File: config.mk
export PLATFORM = ihp-sg13g2
export DESIGN_NAME = pid_controller
export DESIGN_NICKNAME = d
export VERILOG_FILES = /design/src/rtl/pid_pkg.sv /design/src/rtl/pid_sat.sv /design/src/rtl/pid_controller.sv
export SDC_FILE = /design/constraint.sdc
export NUM_CORES = 2
export LEC_CHECK = 0
export BUFFER_PORTS_ARGS = -buffer_cell sg13g2_buf_2
export CAP_MARGIN = 15
export CORE_MARGIN = 24
export CORE_UTILIZATION = 50
export CTS_CLUSTER_SIZE = 8
export DETAILED_ROUTE_END_ITERATION = 8
export PLACE_DENSITY = 0.74
export SYNTH_ARGS = -nofsm -noshare
export SYNTH_HDL_FRONTEND = slang
export SYNTH_SLANG_ARGS = --single-unit
File: constraint.sdc
create_clock -name clock -period 7.6 [get_ports clock]
set_input_delay 0.76 -clock clock [delete_from_list [all_inputs] [get_ports clock]]
set_output_delay 0.76 -clock clock [all_outputs]
set_load 0.03 [all_outputs]
File: src/rtl/pid_pkg.sv
// Shared constants for the PID controller: register map and derived datapath widths.
package pid_pkg;

  localparam int unsigned ADDR_KP    = 0;
  localparam int unsigned ADDR_KI    = 1;
  localparam int unsigned ADDR_KD    = 2;
  localparam int unsigned ADDR_SHIFT = 3;

  localparam int unsigned SHIFT_W = 6;

  // Signed difference of two unsigned D_WIDTH values needs one extra bit.
  function automatic int unsigned err_w(input int unsigned d_width);
    return d_width + 1;
  endfunction

  // Wide enough that KP*e + KI*integ + KD*deriv can never overflow.
  function automatic int unsigned sum_w(input int unsigned d_width, input int unsigned acc_width);
    return acc_width + d_width + 3;
  endfunction

endpackage

File: src/rtl/pid_sat.sv
// Signed saturating resize: clamps a two's complement value of IN_W bits into OUT_W bits.
module pid_sat #(
  parameter int unsigned IN_W  = 17,
  parameter int unsigned OUT_W = 16
) (
  input  logic [IN_W-1:0]  data_i,
  output logic [OUT_W-1:0] data_o
);

  // Value fits exactly when every bit from the output sign bit upward is identical.
  logic [IN_W-OUT_W:0] top_bits;
  assign top_bits = data_i[IN_W-1:OUT_W-1];

  always_comb begin
    data_o = data_i[OUT_W-1:0];
    if (!(&top_bits) && (|top_bits)) begin
      if (data_i[IN_W-1]) begin
        data_o = {1'b1, {(OUT_W-1){1'b0}}};
      end else begin
        data_o = {1'b0, {(OUT_W-1){1'b1}}};
      end
    end
  end

endmodule

File: src/rtl/pid_controller.sv
// Two-stage pipelined PID controller with a write-only gain/shift register file
// and saturated signed output.
module pid_controller
  import pid_pkg::*;
#(
  parameter int unsigned D_WIDTH   = 16,
  parameter int unsigned ACC_WIDTH = 2 * D_WIDTH
) (
  input  logic               clock,
  input  logic               reset,
  input  logic               write_enable,
  input  logic [D_WIDTH-1:0] reg_addr,
  input  logic [D_WIDTH-1:0] reg_data,
  input  logic [D_WIDTH-1:0] target,
  input  logic [D_WIDTH-1:0] measurement,
  output logic [D_WIDTH-1:0] out
);

  localparam int unsigned ERR_W = err_w(D_WIDTH);
  localparam int unsigned SUM_W = sum_w(D_WIDTH, ACC_WIDTH);

  // Config regs survive reset; they only power up to zero.
  logic [D_WIDTH-1:0] kp_q    = '0;
  logic [D_WIDTH-1:0] ki_q    = '0;
  logic [D_WIDTH-1:0] kd_q    = '0;
  logic [SHIFT_W-1:0] shift_q = '0;

  always_ff @(posedge clock) begin
    if (!write_enable) begin
      if (reg_addr == D_WIDTH'(ADDR_KP)) begin
        kp_q <= reg_data;
      end else if (reg_addr == D_WIDTH'(ADDR_KI)) begin
        ki_q <= reg_data;
      end else if (reg_addr == D_WIDTH'(ADDR_KD)) begin
        kd_q <= reg_data;
      end else if (reg_addr == D_WIDTH'(ADDR_SHIFT)) begin
        shift_q <= reg_data[SHIFT_W-1:0];
      end
    end
  end

  // Stage 1: error, integral, derivative.
  logic [ERR_W-1:0]     err;
  logic [ERR_W-1:0]     err_q;
  logic [ERR_W-1:0]     err_prev_q;
  logic [ERR_W:0]       deriv_d;
  logic [ERR_W:0]       deriv_q;
  logic [ACC_WIDTH:0]   integ_sum;
  logic [ACC_WIDTH-1:0] integ_sat;
  logic [ACC_WIDTH-1:0] integ_q;

  assign err       = {1'b0, target} - {1'b0, measurement};
  assign deriv_d   = {err[ERR_W-1], err} - {err_prev_q[ERR_W-1], err_prev_q};
  assign integ_sum = {integ_q[ACC_WIDTH-1], integ_q}
                   + {{(ACC_WIDTH + 1 - ERR_W){err[ERR_W-1]}}, err};

  pid_sat #(
    .IN_W (ACC_WIDTH + 1),
    .OUT_W(ACC_WIDTH)
  ) u_integ_sat (
    .data_i(integ_sum),
    .data_o(integ_sat)
  );

  // Stage 2: multiply-accumulate at full width, then arithmetic shift and clamp.
  logic signed [SUM_W-1:0] kp_x, ki_x, kd_x;
  logic signed [SUM_W-1:0] err_x, integ_x, deriv_x;
  logic signed [SUM_W-1:0] sum;
  logic signed [SUM_W-1:0] sum_shr;
  logic [D_WIDTH-1:0]      out_d;
  logic [D_WIDTH-1:0]      out_q;

  assign kp_x    = {{(SUM_W - D_WIDTH){1'b0}}, kp_q};
  assign ki_x    = {{(SUM_W - D_WIDTH){1'b0}}, ki_q};
  assign kd_x    = {{(SUM_W - D_WIDTH){1'b0}}, kd_q};
  assign err_x   = {{(SUM_W - ERR_W){err_q[ERR_W-1]}}, err_q};
  assign integ_x = {{(SUM_W - ACC_WIDTH){integ_q[ACC_WIDTH-1]}}, integ_q};
  assign deriv_x = {{(SUM_W - ERR_W - 1){deriv_q[ERR_W]}}, deriv_q};

  assign sum     = (kp_x * err_x) + (ki_x * integ_x) + (kd_x * deriv_x);
  assign sum_shr = sum >>> shift_q;

  pid_sat #(
    .IN_W (SUM_W),
    .OUT_W(D_WIDTH)
  ) u_out_sat (
    .data_i(sum_shr),
    .data_o(out_d)
  );

  always_ff @(posedge clock) begin
    if (!reset) begin
      err_q      <= '0;
      err_prev_q <= '0;
      deriv_q    <= '0;
      integ_q    <= '0;
      out_q      <= '0;
    end else begin
      err_q      <= err;
      err_prev_q <= err;
      deriv_q    <= deriv_d;
      integ_q    <= integ_sat;
      out_q      <= out_d;
    end
  end

  assign out = out_q;

endmodule

==> reports/metrics.yaml <==
detailed_routing:
  drt-pass1-iter-count: 7
  viasPerCell: 6.73
  drt_iter0_drc: 6791
  detail_route.wl_per_cell_um: 26.9
  ant_nets: 0
  drc_errors: 0
  wirelength_um: 339000
  num_vias: 84800
floorplan:
  die_h_um: 586
  tap_cells: 0
  pin_count: 83
  die_area_mm2: 0.343
  rows: 141
  die_x_um: 586
  start_util_pct: 50.5
  core_area_mm2: 0.286
finish:
  area_growth_pct: -6.92
  final_nets: 12700
  utilization_pct: 47.0
  drive_above_1_share_pct: 2.73
  design_area_mm2: 0.134
worst_setup_path:
  reg2regPathDepth: 43
  startpoint_type: "register"
  r2r_setup_slack_ns: 0.52
  path_buf_inv: 9
  end_kind: "register"
  crit_arrival_ns: 7.26
  worstPathRequired_ns: 7.79
  cp_num_cells: 43
  worstSetupPathType: "register to register"
  cp_common_cell: "o21ai_1"
  cp_max_fo: 8
  crit_slowest_cell: "dfrbpq_1"
  crit_family: "compound AO/OA/AOI/OAI gates"
  worstSetupStartpoint: "ki_q[1]"
  cpPeakStageDelay_ns: 0.31
  timing.rr.start: "ki_q[1]"
synthesis:
  yosys.area_share.simple_pct: 31.0
  seq_area_frac_synth_pct: 4.65
  yosys-mux-area-fraction_pct: 2.85
  synth_compound_area_share_pct: 21.4
  syn-cell-area_mm2: 0.144
  yosysMostFrequentCell: "nand2_1"
  synth_seq_cells: 137
  avgSynthCellArea_um2: 11.1
  yosys-top-cells-area: "xnor2_1, nand2_1, o21ai_1, buf_8, xor2_1"
  synth_commonest_cells: "nand2_1, xnor2_1, o21ai_1, buf_1, a21oi_1"
  synth_comb_area_leader: "simple AND/OR/NAND/NOR gates"
  ys.flop_type: "dfrbpq_1"
  yosysTopAreaCellShare_pct: 17.1
  synth_xor_area_share_pct: 23.1
  synth_top_cell_by_area: "xnor2_1"
  ys_types: 43
  yosys_warnings: 1
  synthCells: 13000
global_route:
  grt_use_total_pct: 12.2
  grt_max_degree: 17
  grt.overflow.total: 0
  antenna_found_initial: 5
  grt_pass1_wl_um: 509000
  grt_pass1_vias: 77200
timing:
  setup_viol: 0
  rsz0062_at_grt: "yes"
  max_freq_ghz: 0.141
  fin_skew_ns: 0.0265
  fin_crit_ns: 7.08
  worstMarginPinSlew_ns: 1.08
  final-max-slew-violation-count: 0
  hold_viol: 0
  post-route-period-util_pct: 93.1
  slew_headroom_pct: 57.0
  fin_ws_ns: 0.525
  fanout_violations: 1
clocking:
  worstSkewPairLatency_ns: 0.33
  clk_pin_slew_worst_paths_ns: 0.03
  ctsHoldBuffers: 0
  cts_buffers: 49
  clk_path_buf_depth: 3
  numClockSinks: 137
  clock-root-buffer: "buf_16"
  cts_tree: "built"
  h-tree-depth: 5
placement:
  placed_cell_area_mm2: 0.131
  dp_slack_ns: 0.467
  dp_hpwl_um: 290000
  io_buffer_count: 82
  routabilityCongestion: 0.539
status:
  violations: "max-fanout violations"
  outcome: "complete, but fails checks"
job:
  drv_cap: 0
worst_hold_path:
  hold_path_class: "register to register"
  worstHoldStart: "kp_q[11]"
  whs_path_depth: 1
-- final timing paths --
path | end
worst min-delay path | kp_q[11]
worst min register to register | kp_q[11]
worst max-delay path | out[9]
worst max register to register | out[9]
-- kinds of logic after synthesis --
logic type	count (synthesis)
buf+inv	2078
flops	137
simple gates	5179
mux	198
other cells	1
xor+xnor	2296
compound gates	3070
-- cells in the final DEF (no fill, tap or decap), types with 12 or more instances in the layout --
master and instances:
and4_1 58, nand2_1 1875, or2_1 247, nor2_1 794, or4_1 25, nand2_2 28
buf_1 1096, tiehi 137, buf_2 157, nor4_1 74, a21oi_2 31, nor2b_1 160
o21ai_1 1251, and2_1 335, nand3_1 384, nand2b_1 282, inv_1 252, a21oi_1 842
a21o_1 396, mux2_1 171, buf_16 49, xnor2_1 1700, a221oi_1 142, a22oi_1 405
dfrbpq_1 136, nand3b_1 65, mux4_1 26, nand4_1 355, nor2_2 12, buf_8 19
nor4_2 17, or3_1 109, xor2_1 596, and3_1 106, nor3_1 239
-- sequential cells by signal (all words and copies together), names as in the netlist --
name	cells
integ_q	32
out	16
err_prev_q	17
deriv_q	18
ki_q	16
kp_q	16
kd_q	16
shift_q	6
-- per-layer routing --
metal	GRT usage [%]	routed length, µm
Metal3	21.2	160000
Metal2	27.2	150000
Metal5	0.110	1860
Metal4	0.652	26300
-- final cells by class --
cell class,instances,area [µm²]
Fill cell,18400,152000
Multi-Input combinational cell,10700,113000
Timing Repair Buffer,1279,9930
Sequential cell,137,6710
Clock buffer,49,2220
Inverter,248,1360
Tie cell,137,994
Clock inverter,9,49.0
Antenna cell,2,10.9
-- what timing repair did --
| action | CTS | global route |
|---|---|---|
| setup buffers | 0 | 76 |
| resized for setup | 0 | 14 |
| endpoints found under the setup margin | 0 | 15 |
-- metrics by stage --
stage / hold slack, ns / setup TNS [ns] / cells
5_1_grt: 0.361 / -0.0695 / 12600
6_report: 0.339 / 0 / 12600
4_1_cts: 0.339 / 0 / 12500
2_1_floorplan: 0.390 / 0 / 13100
3_3_place_gp: 0.325 / 0 / 12500
3_5_place_dp: 0.332 / 0 / 12500
Power is left out: the tool's default activity adds up to more than one toggle a clock period on the data nets, which glitch-free logic cannot reach.
